## config.mk

```make
export PLATFORM = asap7
export DESIGN_NAME = usf_dac_stream
export DESIGN_NICKNAME = d
export VERILOG_FILES = /design/src/rtl/usf_dac_stream.sv
export SDC_FILE = /design/constraint.sdc
export NUM_CORES = 1
export LEC_CHECK = 0
export BUFFER_PORTS_ARGS = -buffer_cell BUFx2_ASAP7_75t_R
export CAP_MARGIN = 15
export CORE_MARGIN = 0.5
export CORE_UTILIZATION = 47
export CORNER = TC
export CTS_CLUSTER_SIZE = 28
export DETAILED_ROUTE_END_ITERATION = 6
export GPL_ROUTABILITY_DRIVEN = 0
export HOLD_SLACK_MARGIN = 5.0
export PLACE_DENSITY = 0.79
export SLEW_MARGIN = 20
export SYNTH_ARGS = -nofsm -noshare
export SYNTH_HDL_FRONTEND = slang
export SYNTH_SLANG_ARGS = --single-unit
export TNS_END_PERCENT = 1
```

## constraint.sdc

```tcl
# times in ps, capacitances in fF
create_clock -name clk -period 360 [get_ports clk]
set_clock_uncertainty 10 [all_clocks]
set_input_delay 18 -clock clk [delete_from_list [all_inputs] [get_ports clk]]
set_output_delay 18 -clock clk [all_outputs]
set_load 5 [all_outputs]
```

## src/rtl/usf_dac_stream.sv

```systemverilog
// Output-FIFO reader that converts signed 16-bit recovered samples to 12-bit offset binary
// and ships one 16-bit {cmd, code} SPI frame per sample tick to an external DAC.
module usf_dac_stream #(
  parameter int unsigned SCK_HALF      = 2,
  parameter int unsigned SAMPLE_PERIOD = 2500,
  parameter logic [3:0]  DAC_CMD       = 4'b0011
) (
  input  logic        clk,
  input  logic        reset,
  input  logic        en,
  input  logic [31:0] fifo_out_readdata,
  input  logic        fifo_out_empty,
  output logic        fifo_out_read,
  output logic        sck,
  output logic        cs,
  output logic        din,
  output logic        underrun,
  output logic        overrun,
  output logic [11:0] last_code
);

  localparam int unsigned TW = (SAMPLE_PERIOD > 1) ? $clog2(SAMPLE_PERIOD) : 1;
  localparam int unsigned HW = (SCK_HALF > 1) ? $clog2(SCK_HALF) : 1;
  localparam logic [TW-1:0] TickLast = TW'(SAMPLE_PERIOD - 1);
  localparam logic [HW-1:0] HalfLast = HW'(SCK_HALF - 1);

  typedef enum logic [2:0] {StIdle, StFetch, StCapture, StShift, StTail} state_e;

  state_e             state_q;
  logic [TW-1:0]      tick_cnt_q;
  logic               tick;
  logic [HW-1:0]      half_cnt_q;
  logic [3:0]         bit_cnt_q;
  logic [15:0]        shreg_q;
  logic               use_last_q;
  logic signed [15:0] sample;
  logic [11:0]        code;
  logic               unused_upper;

  assign unused_upper = ^fifo_out_readdata[31:16];

  always_ff @(posedge clk) begin
    if (reset || !en || tick_cnt_q == TickLast) begin
      tick_cnt_q <= '0;
    end else begin
      tick_cnt_q <= tick_cnt_q + TW'(1);
    end
  end

  assign tick = en && (tick_cnt_q == TickLast);

  // Saturate to the 12-bit range, then flip the sign bit to get offset binary.
  always_comb begin
    sample = fifo_out_readdata[15:0];
    code   = {~sample[11], sample[10:0]};
    if (use_last_q) begin
      code = last_code;
    end else if (sample > 16'sd2047) begin
      code = 12'hFFF;
    end else if (sample < -16'sd2048) begin
      code = 12'h000;
    end
  end

  always_ff @(posedge clk) begin
    if (reset) begin
      state_q       <= StIdle;
      fifo_out_read <= 1'b0;
      sck           <= 1'b0;
      cs            <= 1'b1;
      din           <= 1'b0;
      underrun      <= 1'b0;
      overrun       <= 1'b0;
      last_code     <= 12'h800;
      half_cnt_q    <= '0;
      bit_cnt_q     <= '0;
      shreg_q       <= '0;
      use_last_q    <= 1'b0;
    end else begin
      fifo_out_read <= 1'b0;
      if (tick && state_q != StIdle) begin
        overrun <= 1'b1;
      end
      case (state_q)
        StIdle: begin
          if (tick) begin
            if (!fifo_out_empty) begin
              fifo_out_read <= 1'b1;
              use_last_q    <= 1'b0;
              state_q       <= StFetch;
            end else begin
              underrun   <= 1'b1;
              use_last_q <= 1'b1;
              state_q    <= StCapture;
            end
          end
        end
        StFetch: state_q <= StCapture;
        StCapture: begin
          shreg_q    <= {DAC_CMD, code};
          last_code  <= code;
          cs         <= 1'b0;
          sck        <= 1'b0;
          din        <= DAC_CMD[3];
          half_cnt_q <= '0;
          bit_cnt_q  <= '0;
          state_q    <= StShift;
        end
        StShift: begin
          if (half_cnt_q == HalfLast) begin
            half_cnt_q <= '0;
            if (!sck) begin
              sck <= 1'b1;
            end else begin
              sck <= 1'b0;
              // Next bit goes out at the start of the low phase.
              if (bit_cnt_q == 4'd15) begin
                state_q <= StTail;
              end else begin
                bit_cnt_q <= bit_cnt_q + 4'd1;
                shreg_q   <= {shreg_q[14:0], 1'b0};
                din       <= shreg_q[14];
              end
            end
          end else begin
            half_cnt_q <= half_cnt_q + HW'(1);
          end
        end
        StTail: begin
          if (half_cnt_q == HalfLast) begin
            cs      <= 1'b1;
            din     <= 1'b0;
            state_q <= StIdle;
          end else begin
            half_cnt_q <= half_cnt_q + HW'(1);
          end
        end
        default: state_q <= StIdle;
      endcase
    end
  end

endmodule

```

* After elaboration in Yosys (flattened, before gate mapping) *
Index checks and enable logic that the tools add are counted.

word-level totals
  flip-flop bits (word level) = 54
  latch bits = 0
  memory bits (writable) = 0
  ROM bits = 0
  output and inout port bits = 18
  logic and storage cells = 84
  memories kept = 0

cells by class
  add/subtract/negate cells = 3
  $mul = 0
  div/mod/pow operators = 0
  magnitude comparators = 2
  equality and inequality tests = 12
  shifts and indexed selects = 0
  multiplexer cells = 33
  bitwise logic cells = 3
  reduce and logical (&&, ||, !) cells = 18

operator list
  kind                                                                               count
  15-bit 2-to-1 mux                                                                  3
  12-bit 2-to-1 mux                                                                  3
  15-bit case mux with 2 select lines                                                1
  16-bit by 12-bit greater-than comparator with 1-bit output, second input constant  1
  16-bit by 12-bit less-than comparator with 1-bit output, second input constant     1
  3-bit 2-to-1 mux                                                                   5
  3-bit case mux with 5 select lines                                                 1
  12-bit by 1-bit adder with 12-bit output, second input constant                    1
  12-bit equality test, second input constant                                        1
  4-bit 2-to-1 mux                                                                   3
  2-bit != test, second input constant                                               6
  1-bit 2-to-1 mux                                                                   11
  5-bit AND reduction                                                                2
  4-bit case mux with 2 select lines                                                 1
  3-bit by 2-bit equality test with 1-bit output, second input constant              2
  1-bit case mux with 3 select lines                                                 2
  2-bit AND reduction                                                                3
  3-bit nonzero test                                                                 2
  4-bit by 1-bit adder with 4-bit output, second input constant                      1
  4-bit equality test, second input constant                                         1
  1-bit case mux with 2 select lines                                                 2
  4-bit AND reduction                                                                1
  2-bit nonzero test                                                                 2
  3-bit by 1-bit equality test with 1-bit output, second input constant              1
  10 further kinds                                                                   14

* Logic depth before layout (Yosys ltp) *
Gate-level depths: netlist of the first run.

  depth after elaboration = 5
  depth in mapped cells = 8
  depth with buffers taken out = 5

* Least setup slack after synthesis of the first run *
Ideal clock, no wire load.

  kind = register to register
  start = register tick_cnt_q[0]
  end = register tick_cnt_q[11]
  setup time = 15.0 ps
  arrival time = 257.3 ps
  required time = 335.0 ps
  setup slack = 77.7 ps
  stages on the path, launching flop included = 6
  path buffers = 0
  path through = DFFHQNx1 > OR5x1 > OR5x1 > OR3x1 > XNOR2x1 > AND2x4

between the ends
  word-level cells in the longest chain between the ends = 2

RTL lines
  element                                                                           RTL line  RTL
  from (decl)                                                                       30        logic [TW-1:0] tick_cnt_q;
  from (signal assigned)                                                            46        tick_cnt_q <= tick_cnt_q + TW'(1);
  branches (longest 2 deep; another with 12-bit by 1-bit adder with 12-bit output)  --

Parallel ways; which one is timed is not known.
A chain may end at the register's enable or synchronous reset.

* Final worst setup path of the first run *
  start = register state_q[1]
  end = register last_code[10]

between the ends
  word-level cells in the longest chain between the ends = 1

RTL lines
  element                                         RTL line  RTL
  from (decl)                                     29        state_e state_q;
  from (signal assigned)                          67        state_q <= StIdle;
  from (signal assigned)                          90        state_q <= StFetch;
  from (signal assigned)                          94        state_q <= StCapture;
  3-bit by 2-bit equality test with 1-bit output  84        case (state_q)
  to (signal assigned)                            101       last_code <= code;
  to (decl)                                       19        output logic [11:0] last_code

Every way passes these cells.

==> impl_metrics.ini, run 1 <==
[yosys]
syn_nets = 338
post_synth.cell_area_avg_um2 = 0.129
yosysUniqueCellTypes = 31
synth_sequential_area_ratio_pct = 40.3
mappedNetlistArea_um2 = 39.0
synth.ff_latch_count = 54
yosys_warnings = 1
synth_cells = 302

[floorplanning]
initial_cell_density_of_the_core_pct = 48.3
placement_rows = 33
ioPinCount = 54
core-area_um2 = 80.8
dieWidth_um = 10.1
die_height_um = 10.1
total_die_area_um2 = 102

[finish]
fillers = 444
layout-drive-gt1-share_pct = 35.2
insertedDiodeCount = 0
layout.area.seq_um2 = 15.7
nets = 402
areaGrowthSynthToFinish_pct = 17.4
multi_input_area_um2 = 20.3
design_area_um2 = 45.8

[clocking]
num_cts_buffers = 5
cts.path.max_buffers = 2
cts.clk_slew.worst_paths_ps = 52
clk-insertion-delay-late_ps = 61
cts_repair_resize_count = 0
clock_sinks = 54
root_buffer = BUFx2
cts.htree.levels = 2
cts_tree = built

[worst_setup_path]
crit_fanout = 10
critPathLaunchType = flop
timing.reg2reg.setup_slack_ps = 58
endpoint_kind = flop
r2r_start = state_q[1]$_SDFFE_PP0P_
startpoint = state_q[1]$_SDFFE_PP0P_
cp.arrival_ps = 334
worstReg2RegEnd = last_code[10]$_SDFFE_PP0P_
start_to_end_type_of_the_worst_setup_path = reg -> reg
worstPathRequired_ps = 392
worstRegToRegCells = 6

[worst_hold_path]
worstHoldPathType = in -> reg
hold-path-cell-count = 4
worst_hold_path.endpoint = shreg_q[11]$_SDFFE_PP0P_
timing.hold.worst.start = reset

[global_routing]
grt_max_degree = 23
grt_pass1_wl_um = 1150
via_count_of_the_first_global_routing_pass = 2716
global_route.overflow_total = 0
global_route.usage.total_pct = 8.67

[sta]
worst_slack_ps = 58.5
worst_slew_pin_slew_ps = 94.6
grt_setup_unrepaired = no
timing_hold_violations_final = 0
timing.fmax_ghz = 3.32
timing.final.crit_share_pct = 83.8
timing.final.setup_violations = 0
total_negative_setup_slacks_ps = 0
timing_max_transition_violations_final = 0
hold-worst-slack_ps = 5.90
relSlewSlack_pct = 70.4
period_minus_slack_ps = 302

[routing]
drt_first_iter_violations = 65
remaining_design_rule_violation_count = 0
wirelength_m2_um = 280
routed-via-count = 2781
wirelength_um = 679
route.m4.wl_um = 44
route.detailed.vias_per_inst = 6.44
routedWlPerCell_um = 1.57
highest_layer = M5
count_of_tritonroute_iterations_in_the_first_routing_pass = 3
wl_m3_um = 338
route.antenna.remaining_nets = 0

[power]
power.density_nw_per_um2 = 6320
total_leakage_power_nw = 42.5
worst_ir_drop_vdd_uv = 1630

[job]
drv_cap = 0

[status]
status = finished clean

[placed_design]
placedInstanceArea_um2 = 43.0
dpl.hpwl_um = 473
pre_cts_ws_ps = 64.1
port_buffers = 37
==> cell usage after synthesis <==
cell type / instances / share of area (%)
NAND2x1: 15 / 3.4
NOR3x1: 1 / 0.41
AOI211x1: 3 / 1.3
AO221x1: 3 / 1.1
AND3x1: 16 / 3.6
NOR2x1: 10 / 2.2
OA211x2: 6 / 1.8
OR3x1: 8 / 1.8
OR2x2: 7 / 1.6
OA21x2: 11 / 2.9
AND2x2: 9 / 2.0
AND4x1: 7 / 1.8
OAI21x1: 1 / 0.30
AND5x1: 1 / 0.30
XOR2x2: 1 / 0.41
OAI22x1: 11 / 4.1
OR5x1: 3 / 0.90
DFFHQNx1: 54 / 40
INVx1: 37 / 4.1
OA22x2: 10 / 3.7
BUFx4f: 1 / 0.30
BUFx3: 3 / 0.67
XNOR2x1: 1 / 0.45
OR4x1: 3 / 0.78
XNOR2x2: 1 / 0.41
AO21x1: 41 / 9.2
AOI21x1: 21 / 6.3
AO33x2: 1 / 0.37
BUFx2: 14 / 2.6
AND2x4: 1 / 0.37
AOI22x1: 1 / 0.37
==> metal layers <==
layer | GRT usage, % | vias up
M1 | - | 1183
M2 | 20.1 | 1455
M3 | 17.8 | 117
M4 | 1.87 | 26
M5 | 2.24 | 0
M6 | 0 | 0
M7 | 0 | -
==> worst max-delay path, cell delays in order, from the launching register on <==
cell,delay (ps)
DFFHQNx1,94
OR2x2,41
OR3x1,34
NAND2x1,17
OR3x1,31
BUFx3,32
OAI22x1,21
==> how the worst max path moves through the flow <==
stage                                             to  slack [ps]  depth (start not counted)
after detailed placement   tick_cnt_q[11]$_SDFF_PP0_          64                          5
after global placement     tick_cnt_q[11]$_SDFF_PP0_          67                          5
after global routing      last_code[10]$_SDFFE_PP0P_          50                          6
after floorplan            tick_cnt_q[11]$_SDFF_PP0_          78                          5
final                     last_code[10]$_SDFFE_PP0P_          58                          6
after CTS                   shreg_q[11]$_SDFFE_PP0P_          57                          5
==> repair_timing <==
action | 4_1_cts | 5_1_grt
setup endpoints to repair | 0 | 0
setup buffers | 0 | 0
hold buffers | 30 | 0
hold endpoints to repair | 32 | 0
==> sequential cells by signal (all words and copies together), names as in the netlist <==
signal	flops
bit_cnt_q	4
cs	1
din	1
fifo_out_read	1
half_cnt_q	1
last_code	12
overrun	1
sck	1
shreg_q	15
state_q	3
tick_cnt_q	12
underrun	1
use_last_q	1
==> metrics by stage <==
step	utilization (%)	total power [mW]	cells
detailed placement	53.1	0.208	395
floorplan	-	0.202	302
finish	56.7	0.290	432
CTS	56.7	0.291	432
global placement	53.1	0.208	395
global route	56.7	0.297	432
==> kinds of logic after synthesis <==
group           count (synthesis)  synth area share [%]
xor+xnor                        3                  1.27
buf+inv                        55                  7.73
compound gates                109                  31.5
flops                          54                  40.3
simple gates                   81                  19.2
==> area by class of cell <==
type                    count  share of cell area, %
multi-input cells         193                   44.2
flip-flops and latches     54                   34.4
repair buffers             75                   12.2
well taps                  66                   4.20
inverters                  37                   3.53
clock buffers               6                   1.24
clock inverters             1                  0.255
==> report_power, final <==
part / total, mW / switching, mW / internal, mW
clock: 0.0848 / 0.0568 / 0.0280
sequential: 0.177 / 0.000584 / 0.176
combinational: 0.0283 / 0.0134 / 0.0149
==> cell usage in the layout, fill, tap and decap left out, types with 3 or more instances in the layout <==
cell | Yosys | layout
OR3x1 | 8 | 8
OA211x2 | 6 | 6
AO221x1 | 3 | 3
OA21x2 | 11 | 11
OR5x1 | 3 | 3
AND4x1 | 7 | 7
AND3x1 | 16 | 16
AND2x2 | 9 | 9
AOI211x1 | 3 | 3
OR4x1 | 3 | 3
DFFHQNx1 | 54 | 54
OAI22x1 | 11 | 11
OR2x2 | 7 | 7
BUFx3 | 3 | 8
AO21x1 | 41 | 41
INVx1 | 37 | 37
OA22x2 | 10 | 10
AOI21x1 | 21 | 21
NOR2x1 | 10 | 10
NAND2x1 | 15 | 15
BUFx2 | 14 | 72
Note: power is estimated with default switching activity, not from simulation.
==> run 2, diff against run 1 <==
==> constraint.sdc (replaced) <==
# times in ps, capacitances in fF
create_clock -name clk -period 303 [get_ports clk]
set_clock_uncertainty 10 [all_clocks]
set_input_delay 15.15 -clock clk [delete_from_list [all_inputs] [get_ports clk]]
set_output_delay 15.15 -clock clk [all_outputs]
set_load 5 [all_outputs]
==> impl_metrics.ini, run 2 (synthesized netlist as in run 1, its figures left out) <==
[routing]
route.antenna.remaining_nets = 0
drt_first_iter_violations = 55
remaining_design_rule_violation_count = 0
count_of_tritonroute_iterations_in_the_first_routing_pass = 4
routed-via-count = 2883
route.detailed.vias_per_inst = 6.52
routedWlPerCell_um = 1.56
wirelength_um = 688

[job]
drv_cap = 0

[floorplanning]
die_height_um = 10.1
initial_cell_density_of_the_core_pct = 48.3
ioPinCount = 54
dieWidth_um = 10.1
placement_rows = 33
total_die_area_um2 = 102
core-area_um2 = 80.8

[worst_setup_path]
timing.critical_path.cells = OR5x1 > OR5x1 > OR3x1 > XNOR2x1 > AND2x4
worstReg2RegEnd = tick_cnt_q[11]$_SDFF_PP0_
top_cell_by_count_worst_path = OR5x1
critPathSlowestCell = DFFHQNx1
crit_fanout = 4
crit_path_max_incr_delay_ps = 72
r2r_start = tick_cnt_q[3]$_SDFF_PP0_
endpoint_kind = flop
worstPathRequired_ps = 342
critPathLaunchType = flop
timing.reg2reg.setup_slack_ps = 18
critical-path-top-delay-family = simple AND/OR/NAND/NOR gates
critical_path_buf_inv_count = 0
worstRegToRegCells = 5
cp.arrival_ps = 324
start_to_end_type_of_the_worst_setup_path = reg -> reg

[finish]
multi_input_area_um2 = 20.3
flip_flop_count_of_the_largest_register_after_layout = 15
design_area_um2 = 47.2
non_filler_instances = 442
areaGrowthSynthToFinish_pct = 21.0
top_regs = shreg_q x15, last_code x12, tick_cnt_q x12
layout.area.seq_um2 = 15.7
final_common_cell = BUFx2
nets = 412
top_reg_by_flops = shreg_q
layout-drive-gt1-share_pct = 37.0
fillers = 446
mostFrequentLayoutCells = BUFx2 (73), DFFHQNx1 (54), AO21x1 (41)
insertedDiodeCount = 0

[global_routing]
grt_max_degree = 23
grt_pass1_wl_um = 1160
global_route.usage.total_pct = 8.72
via_count_of_the_first_global_routing_pass = 2810
global_route.overflow_total = 0

[sta]
timing.fmax_ghz = 3.50
timing.final.setup_violations = 0
total_negative_setup_slacks_ps = 0
period_minus_slack_ps = 285
grt_setup_unrepaired = no
timing.final.crit_share_pct = 94.2
timing_max_transition_violations_final = 0
timing_hold_violations_final = 0
relSlewSlack_pct = 70.2
worst_slew_pin_slew_ps = 95.4

[power]
power.density_nw_per_um2 = 8340
total_leakage_power_nw = 45.3
worst_ir_drop_vdd_uv = 2850

[placed_design]
port_buffers = 37
dpl.hpwl_um = 481
placedInstanceArea_um2 = 43.7
placed_cells = 404

[clocking]
clock_sinks = 54
cts.clk_slew.worst_paths_ps = 51
cts.htree.levels = 2
cts.path.max_buffers = 2
num_cts_buffers = 5
cts_repair_resize_count = 0
cts_tree = built
root_buffer = BUFx2
clk-insertion-delay-late_ps = 60

[worst_hold_path]
hold-path-cell-count = 6
timing.hold.worst.start = fifo_out_readdata[2]
worst_hold_path.endpoint = last_code[2]$_SDFFE_PP0P_
worstHoldPathType = in -> reg

[status]
status = finished clean
## run 2: layout make-up
| type | count | area share, % |
|---|---|---|
| clock buffer | 7 | 2.62 |
| inverter | 37 | 3.43 |
| multi-input combinational | 193 | 42.9 |
| sequential | 54 | 33.3 |
| tap | 66 | 4.07 |
| timing repair buffer | 85 | 13.6 |
## run 2: worst register-to-register path: cells and delay by family, from the launching register on
kind | cells | stage delay [ps]
AND/OR/NAND/NOR | 4 | 179
flip-flops | 1 | 72
XOR/XNOR | 1 | 16
## run 2: what timing repair did
item                                    CTS  global route
hold buffers                             31             0
endpoints found under the setup margin    0             0
endpoints found under the hold margin    32             0
setup buffers                             0             0
## run 2: power by group
part / switching (mW) / leakage [nW] / total, mW / internal, mW
registers: 0.000199 / 11.8 / 0.209 / 0.209
clock network: 0.0675 / 1.77 / 0.150 / 0.0823
logic: 0.0165 / 31.7 / 0.0348 / 0.0183
total: 0.0843 / 45.3 / 0.394 / 0.310
## run 2: layer usage
metal / GRT usage (%) / up-vias / wire, um / part of all wire [%]
M1: - / 1202 / - / -
M2: 20.0 / 1527 / 279 / 41
M3: 18.5 / 134 / 345 / 50
M4: 1.95 / 20 / 51 / 7.4
M5: 1.69 / 0 / 12 / 1.7
M6: 0 / 0 / 0 / 0
M7: 0 / - / 0 / 0
## run 2: worst max-delay path by stage
stage,start,endpoint,cells after the start
after floorplan,tick_cnt_q[0]$_SDFF_PP0_,tick_cnt_q[11]$_SDFF_PP0_,5
after global placement,tick_cnt_q[3]$_SDFF_PP0_,tick_cnt_q[11]$_SDFF_PP0_,5
after detailed placement,tick_cnt_q[3]$_SDFF_PP0_,tick_cnt_q[11]$_SDFF_PP0_,5
after CTS,tick_cnt_q[3]$_SDFF_PP0_,tick_cnt_q[11]$_SDFF_PP0_,5
after global routing,tick_cnt_q[3]$_SDFF_PP0_,tick_cnt_q[11]$_SDFF_PP0_,5
final,tick_cnt_q[3]$_SDFF_PP0_,tick_cnt_q[11]$_SDFF_PP0_,5
## run 2: per-stage QoR
stage | hold WS [ps] | total power [mW] | utilization, % | worst slack (ps)
after floorplan | 7.72 | 0.240 | - | 20.7
after global placement | 28.6 | 0.247 | 54.1 | 28.7
after detailed placement | 29.1 | 0.248 | 54.1 | 25.8
after CTS | 7.06 | 0.395 | 58.4 | 17.8
after global routing | 8.12 | 0.401 | 58.4 | 10.2
final | 9.51 | 0.394 | 58.4 | 17.6
==> run 3, diff against run 2 <==
--- a/config.mk
+++ b/config.mk
@@ -8,13 +8,14 @@
 export BUFFER_PORTS_ARGS = -buffer_cell BUFx2_ASAP7_75t_R
 export CAP_MARGIN = 15
 export CORE_MARGIN = 0.5
-export CORE_UTILIZATION = 47
+export CORE_UTILIZATION = 50
 export CORNER = TC
 export CTS_CLUSTER_SIZE = 28
 export DETAILED_ROUTE_END_ITERATION = 6
 export GPL_ROUTABILITY_DRIVEN = 0
 export HOLD_SLACK_MARGIN = 5.0
-export PLACE_DENSITY = 0.79
+export PLACE_DENSITY = 0.83
+export RECOVER_POWER = 100
 export SLEW_MARGIN = 20
 export SYNTH_ARGS = -nofsm -noshare
 export SYNTH_HDL_FRONTEND = slang
==> impl_metrics.ini, run 3 (synthesized netlist as in run 1, its figures left out) <==
[power]
worst_ir_drop_vdd_uv = 2220
power.density_nw_per_um2 = 7360
total_leakage_power_nw = 43.7
post-layout-total-power_uw = 343

[worst_setup_path]
worstPathRequired_ps = 335
critPathSlowestCell = DFFHQNx1
crit_fanout = 10
cp.arrival_ps = 324
start_to_end_type_of_the_worst_setup_path = reg -> reg
critPathLaunchType = flop
critical_path_buf_inv_count = 1
timing.critical_path.cells = OR4x1 > OR3x1 > AND2x2 > BUFx2 > AOI21x1
critical-path-top-delay-family = simple AND/OR/NAND/NOR gates
endpoint_kind = flop
crit_path_max_incr_delay_ps = 74

[routing]
wirelength_um = 691
drt_first_iter_violations = 41
route.antenna.remaining_nets = 0
route.detailed.vias_per_inst = 6.66
remaining_design_rule_violation_count = 0
count_of_tritonroute_iterations_in_the_first_routing_pass = 4
routed-via-count = 2938
routedWlPerCell_um = 1.57

[clocking]
clock_sinks = 54
cts.htree.levels = 2
num_cts_buffers = 5
post_cts.repair.setup_buffers = 0
cts_tree = built
cts.path.max_buffers = 2
cts_repair_resize_count = 0
cts.clk_slew.worst_paths_ps = 51
root_buffer = BUFx2
cts-hold-fix-buffers = 32
clk-insertion-delay-late_ps = 60

[global_routing]
global_route.overflow_total = 0
via_count_of_the_first_global_routing_pass = 2809
grt_pass1_wl_um = 1200
global_route.usage.total_pct = 9.14
grt_max_degree = 23

[placed_design]
placed_cells = 401
port_buffers = 37
placedInstanceArea_um2 = 43.6
dpl.hpwl_um = 483

[status]
status = finished clean

[finish]
nets = 412
final_common_cell = BUFx2
insertedDiodeCount = 0
flip_flop_count_of_the_largest_register_after_layout = 15
design_area_um2 = 46.6
top_reg_by_flops = shreg_q
non_filler_instances = 441
fillers = 370
top_regs = shreg_q x15, last_code x12, tick_cnt_q x12
layout-drive-gt1-share_pct = 37.1
mostFrequentLayoutCells = BUFx2 (79), DFFHQNx1 (54), AO21x1 (41)
areaGrowthSynthToFinish_pct = 19.3

[floorplanning]
core-area_um2 = 75.6
dieWidth_um = 9.84
ioPinCount = 54
die_height_um = 9.84
total_die_area_um2 = 96.7
placement_rows = 32
initial_cell_density_of_the_core_pct = 51.6

[sta]
total_negative_setup_slacks_ps = 0
relSlewSlack_pct = 74.4
hold-worst-slack_ps = 6.93
period_minus_slack_ps = 292
timing.final.crit_share_pct = 96.3
timing_hold_violations_final = 0
worst_slew_pin_slew_ps = 82.0
timing_max_transition_violations_final = 0
timing.fmax_ghz = 3.43
grt_setup_unrepaired = no
timing.final.setup_violations = 0

[job]
drv_cap = 0

[worst_hold_path]
worstHoldPathType = in -> reg
run 3: changes by cell type in the layout (fill, tap and decap cells not counted), sizes merged:
cell / previous run / this run
INV: 37 / 38
run 3: final timing paths:
kind	startpoint	endpoint	slack [ps]	depth (start not counted)
worst max-delay path	bit_cnt_q[1]$_SDFFE_PP0P_	shreg_q[2]$_SDFFE_PP0P_	11	5
worst min-delay path	reset	shreg_q[11]$_SDFFE_PP0P_	7	4
worst max register to register	bit_cnt_q[1]$_SDFFE_PP0P_	shreg_q[2]$_SDFFE_PP0P_	11	5
worst min register to register	last_code[11]$_SDFFE_PP1P_	last_code[11]$_SDFFE_PP1P_	45	1
run 3: stage by stage:
step | util, % | setup slack (ps)
6_report | 61.6 | 11.1
5_1_grt | 61.6 | 4.96
4_1_cts | 61.7 | 19.9
3_5_place_dp | 57.7 | 25.4
3_3_place_gp | 57.7 | 28.2
2_1_floorplan | - | 20.7
run 3: cell type report:
cell class | count | area, um^2 | share of cell area, %
clock buffer | 7 | 0.598 | 1.28
sequential | 54 | 15.7 | 33.8
multi-input combinational | 193 | 20.3 | 43.5
timing repair buffer | 85 | 6.36 | 13.7
clock inverter | 1 | 0.102 | 0.219
tap | 64 | 1.87 | 4.01
inverter | 37 | 1.62 | 3.48
run 3: per-layer routing:
metal  routed length, um  track usage (%)  vias up
M1                     -                -     1203
M2                   270             21.2     1573
M3                   356             19.1      142
M4                    50             1.84       20
M5                    15             2.12        0
M6                     0                0        0
M7                     0                0        -
run 3: where the power goes:
part | total [mW] | leakage (nW) | switching (mW) | internal (mW)
combinational | 0.0353 | 31.1 | 0.0167 | 0.0186
clock | 0.0982 | 0.742 | 0.0670 | 0.0312
sequential | 0.209 | 11.8 | 0.000200 | 0.209
total | 0.343 | 43.7 | 0.0839 | 0.259
run 3: tightest hold or removal path: cells and delay by family:
kind,cells,cell delay [ps]
compound gates,1,16
buf+inv,3,65
